File: src/rtl/ila_trig_seq_pkg.sv
// ila_trig_seq_pkg: shared state encoding and config-vector slicing for the ILA trigger sequencer.
// Contents: state_t (IDLE/MATCH/DELAY/FIRED, matching state_o), default widths, field_lo() slice helper.
package ila_trig_seq_pkg;
  typedef enum logic [1:0] {
    ST_IDLE  = 2'd0,
    ST_MATCH = 2'd1,
    ST_DELAY = 2'd2,
    ST_FIRED = 2'd3
  } state_t;
  localparam int DEF_TRIGGER_W = 4;
  localparam int DEF_STAGES    = 4;
  localparam int DEF_CNT_W     = 16;
  // Low bit of stage k's field inside a flattened per-stage config vector of field width w.
  function automatic int field_lo(input int k, input int w);
    return k * w;
  endfunction
endpackage

File: src/rtl/ila_trig_seq_match.sv
// ila_trig_seq_match: combinational care-masked pattern comparator for one sequencer stage.
// Ports: trig (registered trigger vector), mask (care bits), value (expected bits), hit (match).
module ila_trig_seq_match #(
  parameter int W = 4
) (
  input  logic [W-1:0] trig,
  input  logic [W-1:0] mask,
  input  logic [W-1:0] value,
  output logic         hit
);
  assign hit = ((trig ^ value) & mask) == '0;
endmodule

File: src/rtl/ila_trigger_seq.sv
// ila_trigger_seq: multi-stage trigger sequencer producing one qualified trigger bit for an ILA core.
// Ports: clk_i/arst_n_i (async active-low reset)/cke_i (freezes all state), trigger_i (raw triggers),
//   arm_i/abort_i (control pulses), cfg_* (last stage, per-stage mask/value/count, post-match delay),
//   trig_o (qualified level), fire_o (rise pulse), state_o, stage_o.
// Optional: define ILA_TRIG_SEQ_TIMEOUT_EN to add cfg_timeout_i/timeout_o and the per-stage watchdog.
module ila_trigger_seq
  import ila_trig_seq_pkg::*;
#(
  parameter int TRIGGER_W = DEF_TRIGGER_W,
  parameter int STAGES    = DEF_STAGES,
  parameter int CNT_W     = DEF_CNT_W,
  parameter int STG_W     = $clog2(STAGES)
) (
  input  logic                        clk_i,
  input  logic                        arst_n_i,
  input  logic                        cke_i,
  input  logic [TRIGGER_W-1:0]        trigger_i,
  input  logic                        arm_i,
  input  logic                        abort_i,
  input  logic [STG_W-1:0]            cfg_last_stage_i,
  input  logic [STAGES*TRIGGER_W-1:0] cfg_mask_i,
  input  logic [STAGES*TRIGGER_W-1:0] cfg_value_i,
  input  logic [STAGES*CNT_W-1:0]     cfg_count_i,
  input  logic [CNT_W-1:0]            cfg_delay_i,
`ifdef ILA_TRIG_SEQ_TIMEOUT_EN
  input  logic [CNT_W-1:0]            cfg_timeout_i,
  output logic                        timeout_o,
`endif
  output logic                        trig_o,
  output logic                        fire_o,
  output logic [1:0]                  state_o,
  output logic [STG_W-1:0]            stage_o
);
  state_t             state, state_n;
  logic [STG_W-1:0]   stage, stage_n, last_l, last_n;
  logic [CNT_W-1:0]   mcnt, mcnt_n, dcnt, dcnt_n, delay_l, delay_n;
  logic [TRIGGER_W-1:0] trig_r;
  logic               fire_r, fire_n;
  logic [STAGES-1:0]  hits;
  logic [CNT_W-1:0]   cnts [STAGES];
  logic               hit, adv;
  logic [CNT_W-1:0]   need;
  logic [CNT_W:0]     mcnt_inc;
`ifdef ILA_TRIG_SEQ_TIMEOUT_EN
  logic [CNT_W-1:0]   wd, wd_n;
  logic [CNT_W:0]     wd_inc;
  logic               tmo_r, tmo_n;
`endif
  for (genvar k = 0; k < STAGES; k++) begin : g_stage
    ila_trig_seq_match #(.W(TRIGGER_W)) u_match (
      .trig  (trig_r),
      .mask  (cfg_mask_i[field_lo(k, TRIGGER_W) +: TRIGGER_W]),
      .value (cfg_value_i[field_lo(k, TRIGGER_W) +: TRIGGER_W]),
      .hit   (hits[k])
    );
    assign cnts[k] = cfg_count_i[field_lo(k, CNT_W) +: CNT_W];
  end
  assign hit  = hits[stage];
  // A programmed count of 0 behaves like 1 so a stage can never stall forever.
  assign need = cnts[stage] == '0 ? CNT_W'(1) : cnts[stage];
  // Compare one bit wider so counter+1 cannot wrap before the compare.
  assign mcnt_inc = {1'b0, mcnt} + (CNT_W+1)'(1);
  assign adv      = hit && mcnt_inc >= {1'b0, need};
`ifdef ILA_TRIG_SEQ_TIMEOUT_EN
  assign wd_inc = {1'b0, wd} + (CNT_W+1)'(1);
`endif
  always_comb begin
    state_n = state;
    stage_n = stage;
    mcnt_n  = mcnt;
    dcnt_n  = dcnt;
    last_n  = last_l;
    delay_n = delay_l;
`ifdef ILA_TRIG_SEQ_TIMEOUT_EN
    wd_n    = wd;
    tmo_n   = 1'b0;
`endif
    if (abort_i) begin
      state_n = ST_IDLE;
      stage_n = '0;
      mcnt_n  = '0;
      dcnt_n  = '0;
`ifdef ILA_TRIG_SEQ_TIMEOUT_EN
      wd_n    = '0;
`endif
    end else if (arm_i) begin
      state_n = ST_MATCH;
      stage_n = '0;
      mcnt_n  = '0;
      dcnt_n  = '0;
      last_n  = cfg_last_stage_i;
      delay_n = cfg_delay_i;
`ifdef ILA_TRIG_SEQ_TIMEOUT_EN
      wd_n    = '0;
`endif
    end else if (state == ST_MATCH) begin
      if (adv) begin
        mcnt_n = '0;
`ifdef ILA_TRIG_SEQ_TIMEOUT_EN
        wd_n   = '0;
`endif
        if (stage != last_l) stage_n = stage + STG_W'(1);
        else if (delay_l == '0) state_n = ST_FIRED;
        else begin
          state_n = ST_DELAY;
          dcnt_n  = delay_l - CNT_W'(1);
        end
      end else begin
        // Saturate rather than wrap on long runs of partial matches.
        if (hit) mcnt_n = &mcnt ? mcnt : mcnt_inc[CNT_W-1:0];
`ifdef ILA_TRIG_SEQ_TIMEOUT_EN
        if (stage != '0 && cfg_timeout_i != '0) begin
          if (wd_inc >= {1'b0, cfg_timeout_i}) begin
            stage_n = '0;
            mcnt_n  = '0;
            wd_n    = '0;
            tmo_n   = 1'b1;
          end else wd_n = wd_inc[CNT_W-1:0];
        end
`endif
      end
    end else if (state == ST_DELAY) begin
      state_n = dcnt == '0 ? ST_FIRED : ST_DELAY;
      dcnt_n  = dcnt == '0 ? dcnt : dcnt - CNT_W'(1);
    end
    fire_n = state_n == ST_FIRED && state != ST_FIRED;
  end
  always_ff @(posedge clk_i or negedge arst_n_i) begin
    if (!arst_n_i) begin
      state   <= ST_IDLE;
      stage   <= '0;
      mcnt    <= '0;
      dcnt    <= '0;
      last_l  <= '0;
      delay_l <= '0;
      trig_r  <= '0;
      fire_r  <= 1'b0;
    end else if (cke_i) begin
      state   <= state_n;
      stage   <= stage_n;
      mcnt    <= mcnt_n;
      dcnt    <= dcnt_n;
      last_l  <= last_n;
      delay_l <= delay_n;
      trig_r  <= trigger_i;
      fire_r  <= fire_n;
    end
  end
`ifdef ILA_TRIG_SEQ_TIMEOUT_EN
  always_ff @(posedge clk_i or negedge arst_n_i) begin
    if (!arst_n_i) begin
      wd    <= '0;
      tmo_r <= 1'b0;
    end else if (cke_i) begin
      wd    <= wd_n;
      tmo_r <= tmo_n;
    end
  end
  assign timeout_o = tmo_r;
`endif
  assign trig_o  = state == ST_FIRED;
  assign fire_o  = fire_r;
  assign state_o = state;
  assign stage_o = stage;
endmodule
File: config.mk
export PLATFORM = asap7
export DESIGN_NAME = ila_trigger_seq
export DESIGN_NICKNAME = d
export VERILOG_FILES = /design/src/rtl/ila_trig_seq_pkg.sv /design/src/rtl/ila_trig_seq_match.sv /design/src/rtl/ila_trigger_seq.sv
export SDC_FILE = /design/constraint.sdc
export NUM_CORES = 1
export LEC_CHECK = 0
export ABC_CLOCK_PERIOD_IN_PS = 799
export BUFFER_PORTS_ARGS = -buffer_cell BUFx3_ASAP7_75t_R
export CORE_MARGIN = 0.75
export CORE_UTILIZATION = 30
export CORNER = TC
export DETAILED_ROUTE_END_ITERATION = 7
export PLACE_DENSITY_LB_ADDON = 0.15
export SYNTH_ARGS = -nofsm -noshare
export SYNTH_HDL_FRONTEND = slang
export SYNTH_SLANG_ARGS = --single-unit
File: constraint.sdc
# times in ps, capacitances in fF
create_clock -name clk_i -period 799 [get_ports clk_i]
set_input_delay 79.9 -clock clk_i [delete_from_list [all_inputs] [get_ports clk_i]]
set_output_delay 79.9 -clock clk_i [all_outputs]
set_load 2 [all_outputs]
==> impl_metrics.prom, run 1 <==
# TYPE chip_impl_metric gauge
chip_impl_info{name="outcome",value="finished, final reports clean"} 1
chip_impl_metric{name="m2_length",unit="um"} 821
chip_impl_metric{name="via_count_of_the_first_global_routing_pass",unit=""} 6316
chip_impl_metric{name="postSynthAreaPerCell",unit="um^2"} 0.124
chip_impl_metric{name="cts.path.max_buffers",unit=""} 2
chip_impl_metric{name="critical_path.max_stage_delay",unit="ps"} 91
chip_impl_metric{name="fill_cell_total_of_the_finished_layout",unit=""} 1371
chip_impl_metric{name="route.detailed.drc",unit=""} 0
chip_impl_metric{name="cts_hold_buf",unit=""} 0
chip_impl_metric{name="synth_cell_types",unit=""} 44
chip_impl_metric{name="final.min_clock_period",unit="ps"} 625
chip_impl_metric{name="cp.buffers_inverters",unit=""} 1
chip_impl_metric{name="final_hold_violating_endpoints",unit=""} 0
chip_impl_metric{name="synth_cells",unit=""} 647
chip_impl_metric{name="dp.final_hpwl",unit="um"} 1580
chip_impl_metric{name="ctsHtreeMaxLevel",unit=""} 3
chip_impl_info{name="setup_repair_after_global_routing_missed_its_margin",value="no"} 1
chip_impl_metric{name="num_antenna_cells",unit=""} 0
chip_impl_metric{name="worst_ep_required_time",unit="ps"} 856
chip_impl_info{name="critical_path.cell_chain",value="OR4x1 > OR3x1 > AND2x2 > XOR2x2 > AND5x1 > AND4x1 > AO211x2 > AO211x2 > OR3x1 > INVx1 > AO32x1"} 1
chip_impl_info{name="layout_commonest_cell",value="BUFx3"} 1
chip_impl_metric{name="yosys_warnings",unit=""} 1
chip_impl_info{name="cts_tree",value="built"} 1
chip_impl_metric{name="post-cts-setup-buffers",unit=""} 0
chip_impl_metric{name="final_layout_size_suffix_gt1_share",unit="%"} 40.7
chip_impl_metric{name="initial_utilization",unit="%"} 30.3
chip_impl_metric{name="fp.dieArea",unit="um^2"} 318
chip_impl_metric{name="max_cap_viol_count",unit=""} 0
chip_impl_metric{name="io_buffer_count",unit=""} 128
chip_impl_metric{name="synth_area",unit="um^2"} 80.1
chip_impl_metric{name="floorplan.die.width",unit="um"} 17.8
chip_impl_metric{name="clk_pin_slew",unit="ps"} 20
chip_impl_metric{name="fmax",unit="GHz"} 1.60
chip_impl_metric{name="clkLatencyLatePin",unit="ps"} 64
chip_impl_metric{name="ant_nets",unit=""} 0
chip_impl_metric{name="worstPathArrival",unit="ps"} 681
chip_impl_info{name="cts_root_buf",value="BUFx4"} 1
chip_impl_metric{name="finalMaxSlewViolations",unit=""} 0
chip_impl_metric{name="layout_worst_path_cycle_share",unit="%"} 78.2
chip_impl_info{name="cell_accounting_for_the_most_synthesized_area",value="DFFASRHQNx1"} 1
chip_impl_metric{name="route.vias.total",unit=""} 6605
chip_impl_metric{name="viasPerCell",unit=""} 7.12
chip_impl_metric{name="ys_seq_area_share",unit="%"} 27.9
chip_impl_metric{name="drt_iter0_drc",unit=""} 140
chip_impl_metric{name="core-area",unit="um^2"} 264
chip_impl_info{name="timing.critical_path.slowest_stage_cell",value="DFFASRHQNx1"} 1
chip_impl_info{name="busiest_layer",value="M2"} 1
chip_impl_metric{name="gp_congestion",unit=""} 0.565
chip_impl_metric{name="wl_per_cell",unit="um"} 2.21
chip_impl_metric{name="globalRouteTotalUtil",unit="%"} 7.66
chip_impl_metric{name="cellPowerDensity",unit="nW/um^2"} 3420
chip_impl_metric{name="timing.final.setup_violations",unit=""} 0
chip_impl_metric{name="io-pin-count",unit=""} 129
chip_impl_metric{name="final.setup.tns",unit="ps"} 0
chip_impl_metric{name="wirelength",unit="um"} 2050
chip_impl_metric{name="global_route.overflow_total",unit=""} 0
chip_impl_metric{name="post_cts_resize_count",unit=""} 0
chip_impl_metric{name="worst_ir_drop_vdd",unit="mV"} 1.10
chip_impl_info{name="yosys_most_used_dff",value="DFFASRHQNx1"} 1
chip_impl_info{name="synth_top_cells_by_area",value="DFFASRHQNx1, AO21x1, XNOR2x2, OA211x2, NAND2x1"} 1
chip_impl_metric{name="global_route.usage.m3",unit="%"} 15.3
chip_impl_metric{name="p_leak",unit="nW"} 73.2
chip_impl_info{name="crit_path_end_kind",value="flop"} 1
chip_impl_metric{name="clkSinkCount",unit=""} 59
chip_impl_metric{name="synth_top_area_share",unit="%"} 27.9
chip_impl_metric{name="crit_fanout",unit=""} 22
chip_impl_metric{name="areaGrowthSynthToFinish",unit="%"} 19.7
chip_impl_metric{name="max-slew-margin-rel",unit="%"} 23.6
chip_impl_info{name="mostFrequentLayoutCells",value="BUFx3, INVx1, AO21x1"} 1
chip_impl_metric{name="hold-worst-slack",unit="ps"} 31.6
chip_impl_metric{name="clock-skew-final",unit="ps"} 5.05
chip_impl_metric{name="grt_first_pass_wirelength",unit="um"} 3160
chip_impl_metric{name="rows",unit=""} 60
chip_impl_info{name="timing.critical_path.from_type",value="flop"} 1
chip_impl_metric{name="m4WireLength",unit="um"} 138
chip_impl_metric{name="pin_count_of_the_biggest_net_entering_global_routing",unit=""} 60
chip_impl_info{name="critPathKind",value="flop to flop"} 1
chip_impl_metric{name="transition_time_at_the_pin_with_the_least_slew_margin",unit="ps"} 244
chip_impl_metric{name="groute.layer.m4.usage",unit="%"} 2.32
chip_impl_info{name="min_path_type",value="input port to async pin"} 1
chip_impl_metric{name="die_y",unit="um"} 17.8
chip_impl_metric{name="drtPass1Iterations",unit=""} 3
chip_impl_metric{name="tritoncts.num_buffers",unit=""} 9
chip_impl_info{name="cpLargestDelayFamily",value="simple AND/OR/NAND/NOR gates"} 1
chip_impl_metric{name="grtUsagem2",unit="%"} 17.3
chip_impl_metric{name="nNetsFinal",unit=""} 927
chip_impl_metric{name="m3_wirelength",unit="um"} 997
chip_impl_metric{name="ys_ff_latch",unit=""} 59
chip_impl_metric{name="async_reset_ff_share",unit="%"} 100
## worst paths after layout
| check | startpoint | endpoint | slack, ps | cells past startpoint |
|---|---|---|---|---|
| worst min-delay path | arst_n_i | mcnt[5] | 32 | 1 |
| worst max-delay path | mcnt[0] | mcnt[8] | 174 | 11 |
| min in group clk_i | trigger_i[2] | trig_r[2] | 32 | 2 |
| max in group asynchronous | arst_n_i | delay_l[8] | 700 | 1 |
| worst max register to register | mcnt[0] | mcnt[8] | 174 | 11 |
| worst min register to register | dcnt[1] | dcnt[1] | 61 | 1 |
## area by class of cell
class                           instances  area, um^2  area share, %
Timing Repair Buffer                  132        11.5           12.0
Tap cell                              120        3.50           3.65
Clock buffer                           12        1.44           1.51
Inverter                               68        2.97           3.10
Tie cell                               59        2.58           2.69
Sequential cell                        59        22.4           23.3
Multi-Input combinational cell        475        51.2           53.4
Clock inverter                          3       0.262          0.274
## cells in the mapped netlist (8+ instances only)
cell type and instances:
XOR2x2 8, OA21x2 27, AND5x1 11, OAI21x1 14, AND3x1 34, OR3x1 17
INVx1 68, OR4x1 11, XNOR2x2 35, BUFx2 37, NAND2x1 42, AOI21x1 18
NOR2x1 41, AO21x1 66, AND4x1 18, OR2x2 23, OA211x2 47, DFFASRHQNx1 59
AND2x2 18
## layer usage
metal  up-vias  share of wire (%)
M5           4                4.2
M6           0               0.20
M2        3600                 40
M4         101                6.7
M1        2544                  -
M3         356                 49
M7           -                  0
## flip-flops by register name (all words and copies together), names as in the netlist
signal and flops:
state_o 2, fire_o 1, trig_r 4, last_l 2
delay_l 16, stage_o 2, dcnt 16, mcnt 16
## cell families (layout without fill, tap and decap cells)
family                     count (synthesis)  count (layout)  synth area share, %
xor gates and xnor gates                  43              43                 8.61
AOI/OAI and AO/OA                        203             203                 28.4
and+or+nand+nor                          224             224                 26.1
other                                      1              59               0.0546
buffers and inverters                    112             215                 8.06
DFF                                       59              59                 27.9
adders and majority gates                  5               5                0.819
## where the power goes
group / internal, mW / leakage (nW) / switching [mW]
logic: 0.0873 / 61.8 / 0.0721
registers: 0.0804 / 9.35 / 0.0195
clock network: 0.0345 / 2.10 / 0.0339
## stage by stage
step	setup WS [ps]	power [mW]	util (%)	std cells	cell area [um^2]
after floorplan	261	0.233	-	705	82.6
after global placement	194	0.259	35.7	913	94.2
final	174	0.328	36.3	928	95.9
after global routing	156	0.342	36.3	928	95.9
after CTS	180	0.330	36.3	928	95.9
after detailed placement	186	0.261	35.7	913	94.2
(Power assumes the default switching activity.)
==> run 2: changes to the inputs <==
--- a/config.mk
+++ b/config.mk
@@ -5,7 +5,7 @@
 export SDC_FILE = /design/constraint.sdc
 export NUM_CORES = 1
 export LEC_CHECK = 0
-export ABC_CLOCK_PERIOD_IN_PS = 799
+export ABC_CLOCK_PERIOD_IN_PS = 530
 export BUFFER_PORTS_ARGS = -buffer_cell BUFx3_ASAP7_75t_R
 export CORE_MARGIN = 0.75
 export CORE_UTILIZATION = 30
==> constraint.sdc (replaced) <==
# times in ps, capacitances in fF
create_clock -name clk_i -period 530 [get_ports clk_i]
set_input_delay 53 -clock clk_i [delete_from_list [all_inputs] [get_ports clk_i]]
set_output_delay 53 -clock clk_i [all_outputs]
set_load 2 [all_outputs]
==> impl_metrics.prom, run 2 (same netlist as run 1, synthesis figures left out) <==
# TYPE chip_impl_metric gauge
chip_impl_info{name="outcome",value="finished, final reports clean"} 1
chip_impl_info{name="crit_path_end_kind",value="flop"} 1
chip_impl_metric{name="drtPass1Iterations",unit=""} 4
chip_impl_metric{name="initial_utilization",unit="%"} 30.3
chip_impl_metric{name="fill_cell_total_of_the_finished_layout",unit=""} 1374
chip_impl_metric{name="worstPathArrival",unit="ps"} 568
chip_impl_metric{name="p_seq_share",unit="%"} 28.5
chip_impl_metric{name="ctsHtreeMaxLevel",unit=""} 3
chip_impl_metric{name="io-pin-count",unit=""} 129
chip_impl_info{name="setup_repair_after_global_routing_missed_its_margin",value="yes"} 1
chip_impl_metric{name="areaGrowthSynthToFinish",unit="%"} 25.9
chip_impl_metric{name="globalRouteTotalUtil",unit="%"} 7.89
chip_impl_metric{name="viasPerCell",unit=""} 7.00
chip_impl_metric{name="depth_of_the_worst_hold_timing_path",unit=""} 2
chip_impl_metric{name="total_power",unit="mW"} 0.510
chip_impl_metric{name="ant_nets",unit=""} 0
chip_impl_metric{name="final_hold_violating_endpoints",unit=""} 0
chip_impl_metric{name="clock-skew-final",unit="ps"} 6.38
chip_impl_metric{name="crit_fanout",unit=""} 44
chip_impl_metric{name="fmax",unit="GHz"} 1.91
chip_impl_metric{name="global_route.overflow_total",unit=""} 0
chip_impl_metric{name="worst_ir_drop_vdd",unit="mV"} 1.78
chip_impl_info{name="cts_tree",value="built"} 1
chip_impl_metric{name="clkSinkCount",unit=""} 59
chip_impl_metric{name="final_layout_size_suffix_gt1_share",unit="%"} 44.4
chip_impl_metric{name="via_count_of_the_first_global_routing_pass",unit=""} 6550
chip_impl_metric{name="route.detailed.drc",unit=""} 0
chip_impl_metric{name="finalMaxSlewViolations",unit=""} 0
chip_impl_metric{name="layout_worst_path_cycle_share",unit="%"} 99.0
chip_impl_info{name="largest_registers_ranked_by_flip_flop_count",value="dcnt: 16 flops, delay_l: 16 flops, mcnt: 16 flops"} 1
chip_impl_metric{name="tritoncts.num_buffers",unit=""} 9
chip_impl_info{name="layout_commonest_cell",value="BUFx3"} 1
chip_impl_metric{name="dp.final_hpwl",unit="um"} 1630
chip_impl_metric{name="cts.path.max_buffers",unit=""} 2
chip_impl_metric{name="final.setup.tns",unit="ps"} 0
chip_impl_metric{name="wirelength",unit="um"} 2090
chip_impl_metric{name="drt_iter0_drc",unit=""} 131
chip_impl_metric{name="num_antenna_cells",unit=""} 0
chip_impl_info{name="mostFrequentLayoutCells",value="BUFx3, INVx1, AO21x1"} 1
chip_impl_metric{name="final.min_clock_period",unit="ps"} 525
chip_impl_metric{name="floorplan.die.width",unit="um"} 17.8
chip_impl_metric{name="clkLatencyLatePin",unit="ps"} 65
chip_impl_metric{name="transition_time_at_the_pin_with_the_least_slew_margin",unit="ps"} 232
chip_impl_metric{name="fp.dieArea",unit="um^2"} 318
chip_impl_metric{name="cp.buffers_inverters",unit=""} 3
chip_impl_metric{name="p_leak",unit="nW"} 80.8
chip_impl_metric{name="pin_count_of_the_biggest_net_entering_global_routing",unit=""} 60
chip_impl_metric{name="worst_ep_required_time",unit="ps"} 574
chip_impl_metric{name="rows",unit=""} 60
chip_impl_info{name="cpMostUsedCell",value="AO211x2"} 1
chip_impl_info{name="min_path_type",value="input port to flop"} 1
chip_impl_metric{name="max-slew-margin-rel",unit="%"} 27.6
chip_impl_metric{name="swShare",unit="%"} 39.4
chip_impl_metric{name="max_cap_viol_count",unit=""} 0
chip_impl_metric{name="cellPowerDensity",unit="nW/um^2"} 5060
chip_impl_metric{name="critical_path.max_stage_delay",unit="ps"} 75
chip_impl_metric{name="share_clk_of_total_power",unit="%"} 19.9
chip_impl_metric{name="io_buffer_count",unit=""} 128
chip_impl_metric{name="core-area",unit="um^2"} 264
chip_impl_metric{name="gp_congestion",unit=""} 0.563
chip_impl_metric{name="clk_pin_slew",unit="ps"} 24
chip_impl_metric{name="internal_power",unit="mW"} 0.309
chip_impl_metric{name="pwr-share-comb",unit="%"} 51.6
chip_impl_metric{name="worstRegToRegCells",unit=""} 13
chip_impl_metric{name="power.switching",unit="mW"} 0.201
chip_impl_info{name="cts_root_buf",value="BUFx4"} 1
chip_impl_info{name="cpLargestDelayFamily",value="compound AO/OA/AOI/OAI gates"} 1
chip_impl_metric{name="timing.final.setup_violations",unit=""} 0
chip_impl_metric{name="wl_per_cell",unit="um"} 2.13
chip_impl_info{name="timing.critical_path.from_type",value="flop"} 1
chip_impl_metric{name="route.vias.total",unit=""} 6859
chip_impl_metric{name="nNetsFinal",unit=""} 978
chip_impl_info{name="timing.critical_path.slowest_stage_cell",value="DFFASRHQNx1"} 1
chip_impl_info{name="critical_path.cell_chain",value="BUFx6f > NAND2x1 > OA211x2 > OAI22x1 > OR5x1 > OR4x1 > AO21x1 > AO211x2 > AO211x2 > OR3x1 > BUFx3 > INVx1 > AO32x1"} 1
chip_impl_info{name="critPathKind",value="flop to flop"} 1
chip_impl_metric{name="die_y",unit="um"} 17.8
chip_impl_metric{name="stages_on_worst_setup_path",unit=""} 13
chip_impl_metric{name="grt_first_pass_wirelength",unit="um"} 3260
[run 2: cell types whose count changed in the layout (fill, tap and decap cells not counted)]
cell,previous run,this run
AO21x2,1,2
INVx5,1,2
BUFx6f,0,5
INVx4,1,3
AND5x1,11,10
BUFx8,3,1
AND2x4,0,1
BUFx3,132,160
BUFx2,0,17
AND2x2,18,17
INVx3,1,0
AND5x2,0,1
CKINVDCx5p33,0,1
[run 2: power groups by stage]
stage               Clock (mW)  Combinational (mW)  Sequential (mW)
floorplan                    0               0.210            0.143
global placement             0               0.258            0.148
detailed placement           0               0.259            0.149
CTS                      0.104               0.261            0.146
global route             0.108               0.277            0.147
finish                   0.102               0.263            0.145
[run 2: layout make-up]
type	instances	area, um^2	share of cell area, %
timing repair buffer	182	16.0	15.8
clock inverter	6	0.787	0.781
clock buffer	10	1.09	1.08
tap	120	3.50	3.47
inverter	68	2.97	2.95
multi-input combinational	476	51.6	51.1
sequential	59	22.4	22.2
tie	59	2.58	2.56
[run 2: final timing paths]
| kind | start | endpoint | slack (ps) |
|---|---|---|---|
| worst max-delay path | stage_o[1] | mcnt[8] | 5 |
| worst min-delay path | cfg_delay_i[15] | delay_l[15] | 5 |
| worst max register to register | stage_o[1] | mcnt[8] | 5 |
| worst min register to register | dcnt[1] | dcnt[1] | 60 |
| max in group asynchronous | arst_n_i | delay_l[9] | 445 |
| min in group asynchronous | arst_n_i | mcnt[3] | 15 |
[run 2: timing repair]
| action | 4_1_cts | 5_1_grt |
|---|---|---|
| setup buffers | 0 | 2 |
| pin swaps | 1 | 0 |
| endpoints found under the hold margin | 0 | 17 |
| hold buffers | 0 | 17 |
| cloned | 1 | 0 |
| resized for setup | 1 | 0 |
| endpoints found under the setup margin | 6 | 8 |
[run 2: through the flow]
step | cell area (um^2) | instances | worst slack [ps] | utilization (%) | hold WS (ps)
global placement | 97.4 | 944 | -0.303 | 36.9 | 59.2
finish | 101 | 980 | 5.09 | 38.2 | 4.71
global route | 101 | 980 | -2.82 | 38.2 | 0.107
floorplan | 82.9 | 705 | 5.82 | - | 31.8
detailed placement | 97.4 | 944 | -4.74 | 36.9 | 60.0
CTS | 99.4 | 961 | 9.11 | 37.6 | 0.348
[run 2: metal layers]
metal | vias up | wire length (um) | track usage (%)
M1 | 2649 | - | -
M2 | 3749 | 809 | 17.5
M3 | 345 | 1040 | 16.2
M4 | 112 | 136 | 2.21
M5 | 2 | 98 | 2.62
M6 | 2 | 4 | 0.156
M7 | - | 0 | 0
==> run 3: changes to the inputs <==
--- a/config.mk
+++ b/config.mk
@@ -8,10 +8,11 @@
 export ABC_CLOCK_PERIOD_IN_PS = 530
 export BUFFER_PORTS_ARGS = -buffer_cell BUFx3_ASAP7_75t_R
 export CORE_MARGIN = 0.75
-export CORE_UTILIZATION = 30
+export CORE_UTILIZATION = 45
 export CORNER = TC
 export DETAILED_ROUTE_END_ITERATION = 7
 export PLACE_DENSITY_LB_ADDON = 0.15
+export SETUP_SLACK_MARGIN = 30.0
 export SYNTH_ARGS = -nofsm -noshare
 export SYNTH_HDL_FRONTEND = slang
 export SYNTH_SLANG_ARGS = --single-unit
==> impl_metrics.prom, run 3 (same netlist as run 1, synthesis figures left out) <==
# TYPE chip_impl_metric gauge
chip_impl_metric{name="hold-worst-slack",unit="ps"} 4.35
chip_impl_metric{name="areaGrowthSynthToFinish",unit="%"} 26.0
chip_impl_metric{name="ant_nets",unit=""} 0
chip_impl_metric{name="max-slew-margin-rel",unit="%"} 32.5
chip_impl_info{name="cts_root_buf",value="BUFx4"} 1
chip_impl_metric{name="num_antenna_cells",unit=""} 0
chip_impl_metric{name="final_hold_violating_endpoints",unit=""} 0
chip_impl_metric{name="pre_cts_slack",unit="ps"} -1.72
chip_impl_metric{name="timing.final.setup_violations",unit=""} 0
chip_impl_info{name="min_path_type",value="input port to flop"} 1
chip_impl_info{name="largest_registers_ranked_by_flip_flop_count",value="dcnt: 16 flops, delay_l: 16 flops, mcnt: 16 flops"} 1
chip_impl_metric{name="io_buffer_count",unit=""} 128
chip_impl_metric{name="fill_cell_total_of_the_finished_layout",unit=""} 938
chip_impl_metric{name="drt_iter0_drc",unit=""} 190
chip_impl_metric{name="drtPass1Iterations",unit=""} 4
chip_impl_metric{name="p_seq_share",unit="%"} 27.8
chip_impl_metric{name="clock-skew-final",unit="ps"} 4.70
chip_impl_info{name="min-delay-start",value="cfg_delay_i[0]"} 1
chip_impl_info{name="worst_r2r_startpoint",value="mcnt[1]"} 1
chip_impl_metric{name="share_clk_of_total_power",unit="%"} 20.1
chip_impl_metric{name="floorplan.die.width",unit="um"} 14.8
chip_impl_metric{name="final.setup.tns",unit="ps"} 0
chip_impl_metric{name="clk_pin_slew",unit="ps"} 25
chip_impl_info{name="cts_tree",value="built"} 1
chip_impl_metric{name="global_route.overflow_total",unit=""} 0
chip_impl_metric{name="worstPathArrival",unit="ps"} 549
chip_impl_metric{name="grt_first_pass_wirelength",unit="um"} 3110
chip_impl_metric{name="final_layout_size_suffix_gt1_share",unit="%"} 45.0
chip_impl_metric{name="depth_of_the_worst_hold_timing_path",unit=""} 2
chip_impl_metric{name="rows",unit=""} 49
chip_impl_info{name="layout_commonest_cell",value="BUFx3"} 1
chip_impl_info{name="timing.critical_path.from_type",value="flop"} 1
chip_impl_metric{name="die_y",unit="um"} 14.8
chip_impl_metric{name="clkSinkCount",unit=""} 59
chip_impl_metric{name="worstRegToRegCells",unit=""} 12
chip_impl_metric{name="max_cap_viol_count",unit=""} 0
chip_impl_metric{name="ctsHtreeMaxLevel",unit=""} 3
chip_impl_metric{name="final.min_clock_period",unit="ps"} 502
chip_impl_metric{name="io-pin-count",unit=""} 129
chip_impl_metric{name="initial_utilization",unit="%"} 45.6
chip_impl_metric{name="worst_ep_required_time",unit="ps"} 577
chip_impl_metric{name="fmax",unit="GHz"} 1.99
chip_impl_metric{name="gp_congestion",unit=""} 0.572
chip_impl_metric{name="worst_ir_drop_vdd",unit="mV"} 1.66
chip_impl_metric{name="internal_power",unit="mW"} 0.313
chip_impl_metric{name="tritoncts.num_buffers",unit=""} 9
chip_impl_metric{name="layout_worst_path_cycle_share",unit="%"} 94.7
chip_impl_metric{name="crit_fanout",unit=""} 6
chip_impl_info{name="critPathKind",value="flop to flop"} 1
chip_impl_metric{name="viasPerCell",unit=""} 7.29
chip_impl_info{name="timing.hold.worst_endpoint",value="delay_l[0]"} 1
chip_impl_info{name="crit_path_end_kind",value="flop"} 1
chip_impl_metric{name="route.vias.total",unit=""} 7000
chip_impl_metric{name="regToRegSetupSlack",unit="ps"} 28
chip_impl_info{name="outcome",value="finished, final reports clean"} 1
chip_impl_metric{name="via_count_of_the_first_global_routing_pass",unit=""} 6631
chip_impl_metric{name="setup_ws",unit="ps"} 28.2
chip_impl_metric{name="transition_time_at_the_pin_with_the_least_slew_margin",unit="ps"} 216
chip_impl_metric{name="globalRouteTotalUtil",unit="%"} 10.8
chip_impl_metric{name="dp.final_hpwl",unit="um"} 1530
chip_impl_metric{name="core-area",unit="um^2"} 176
chip_impl_metric{name="swShare",unit="%"} 39.6
chip_impl_metric{name="clkLatencyLatePin",unit="ps"} 65
chip_impl_metric{name="power.switching",unit="mW"} 0.205
chip_impl_metric{name="fp.dieArea",unit="um^2"} 220
chip_impl_metric{name="route.detailed.drc",unit=""} 0
chip_impl_info{name="worstReg2RegEnd",value="dcnt[4]"} 1
chip_impl_info{name="setup_repair_after_global_routing_missed_its_margin",value="yes"} 1
chip_impl_metric{name="wl_per_cell",unit="um"} 2.07
chip_impl_metric{name="pwr-share-comb",unit="%"} 52.1
chip_impl_metric{name="nNetsFinal",unit=""} 980
chip_impl_metric{name="cts.path.max_buffers",unit=""} 2
chip_impl_info{name="mostFrequentLayoutCells",value="BUFx3, AO21x1, INVx1"} 1
chip_impl_metric{name="wirelength",unit="um"} 1990
chip_impl_metric{name="m4WireLength",unit="um"} 205
chip_impl_metric{name="cellPowerDensity",unit="nW/um^2"} 5140
chip_impl_metric{name="p_leak",unit="nW"} 83.4
chip_impl_metric{name="pin_count_of_the_biggest_net_entering_global_routing",unit=""} 60
chip_impl_metric{name="finalMaxSlewViolations",unit=""} 0
chip_impl_metric{name="m3_wirelength",unit="um"} 962
chip_impl_metric{name="m2_length",unit="um"} 732
run 3: worst max-delay path, stage by stage, from the launching register on:
cell and delay (ps):
DFFASRHQNx1 68, OR4x2 64, NOR3x2 18, AND4x2 49, AO211x2 31, OA211x2 28, AND4x1 34, AND5x1 41
AO211x2 37, AO21x2 38, BUFx6f 25, AND4x1 30, AO21x1 17
run 3: power groups by stage:
stage / logic, mW / clock network (mW) / registers [mW]
6_report: 0.270 / 0.104 / 0.144
5_1_grt: 0.282 / 0.109 / 0.146
4_1_cts: 0.266 / 0.105 / 0.144
3_5_place_dp: 0.263 / 0 / 0.147
3_3_place_gp: 0.261 / 0 / 0.146
2_1_floorplan: 0.210 / 0 / 0.143
run 3: worst max path at each step:
stage / startpoint / endpoint / slack, ps / depth (start not counted)
final: mcnt[1] / dcnt[4] / 28 / 12
after global placement: mcnt[4] / dcnt[8] / 6 / 12
after CTS: mcnt[0] / dcnt[4] / 29 / 12
after floorplan: mcnt[0] / dcnt[15] / 16 / 15
after detailed placement: mcnt[0] / dcnt[4] / -2 / 12
after global routing: mcnt[1] / dcnt[2] / 21 / 12
run 3: final cells by class:
cell class	instances	area, um^2	area share (%)
Clock buffer	10	1.09	1.08
Timing Repair Buffer	182	16.5	16.3
Clock inverter	6	0.598	0.592
Tie cell	59	2.58	2.56
Sequential cell	59	22.4	22.2
Tap cell	98	2.86	2.83
Inverter	68	3.00	2.98
Multi-Input combinational cell	478	51.9	51.5
run 3: stage by stage:
step	total power, mW	cells	util [%]	instance area [um^2]
6_report	0.519	960	57.4	101
2_1_floorplan	0.352	705	-	83.1
4_1_cts	0.514	946	56.7	99.7
5_1_grt	0.537	960	57.4	101
3_5_place_dp	0.410	926	55.5	97.5
3_3_place_gp	0.407	926	55.5	97.5
run 3: metal layers:
metal	part of all wire (%)	vias up	track usage, %
M1	-	2657	-
M2	37	3777	23.8
M3	48	460	21.5
M4	10	106	3.52
M5	4.3	0	3.67
M6	0	0	0
M7	0	-	0
run 3: what timing repair did:
action	in CTS	in global routing
setup endpoints to repair	28	16
resized for setup	7	3
hold buffers	0	7
pin swaps	7	8
hold endpoints to repair	0	7
gates cloned	2	1
setup buffers	2	6
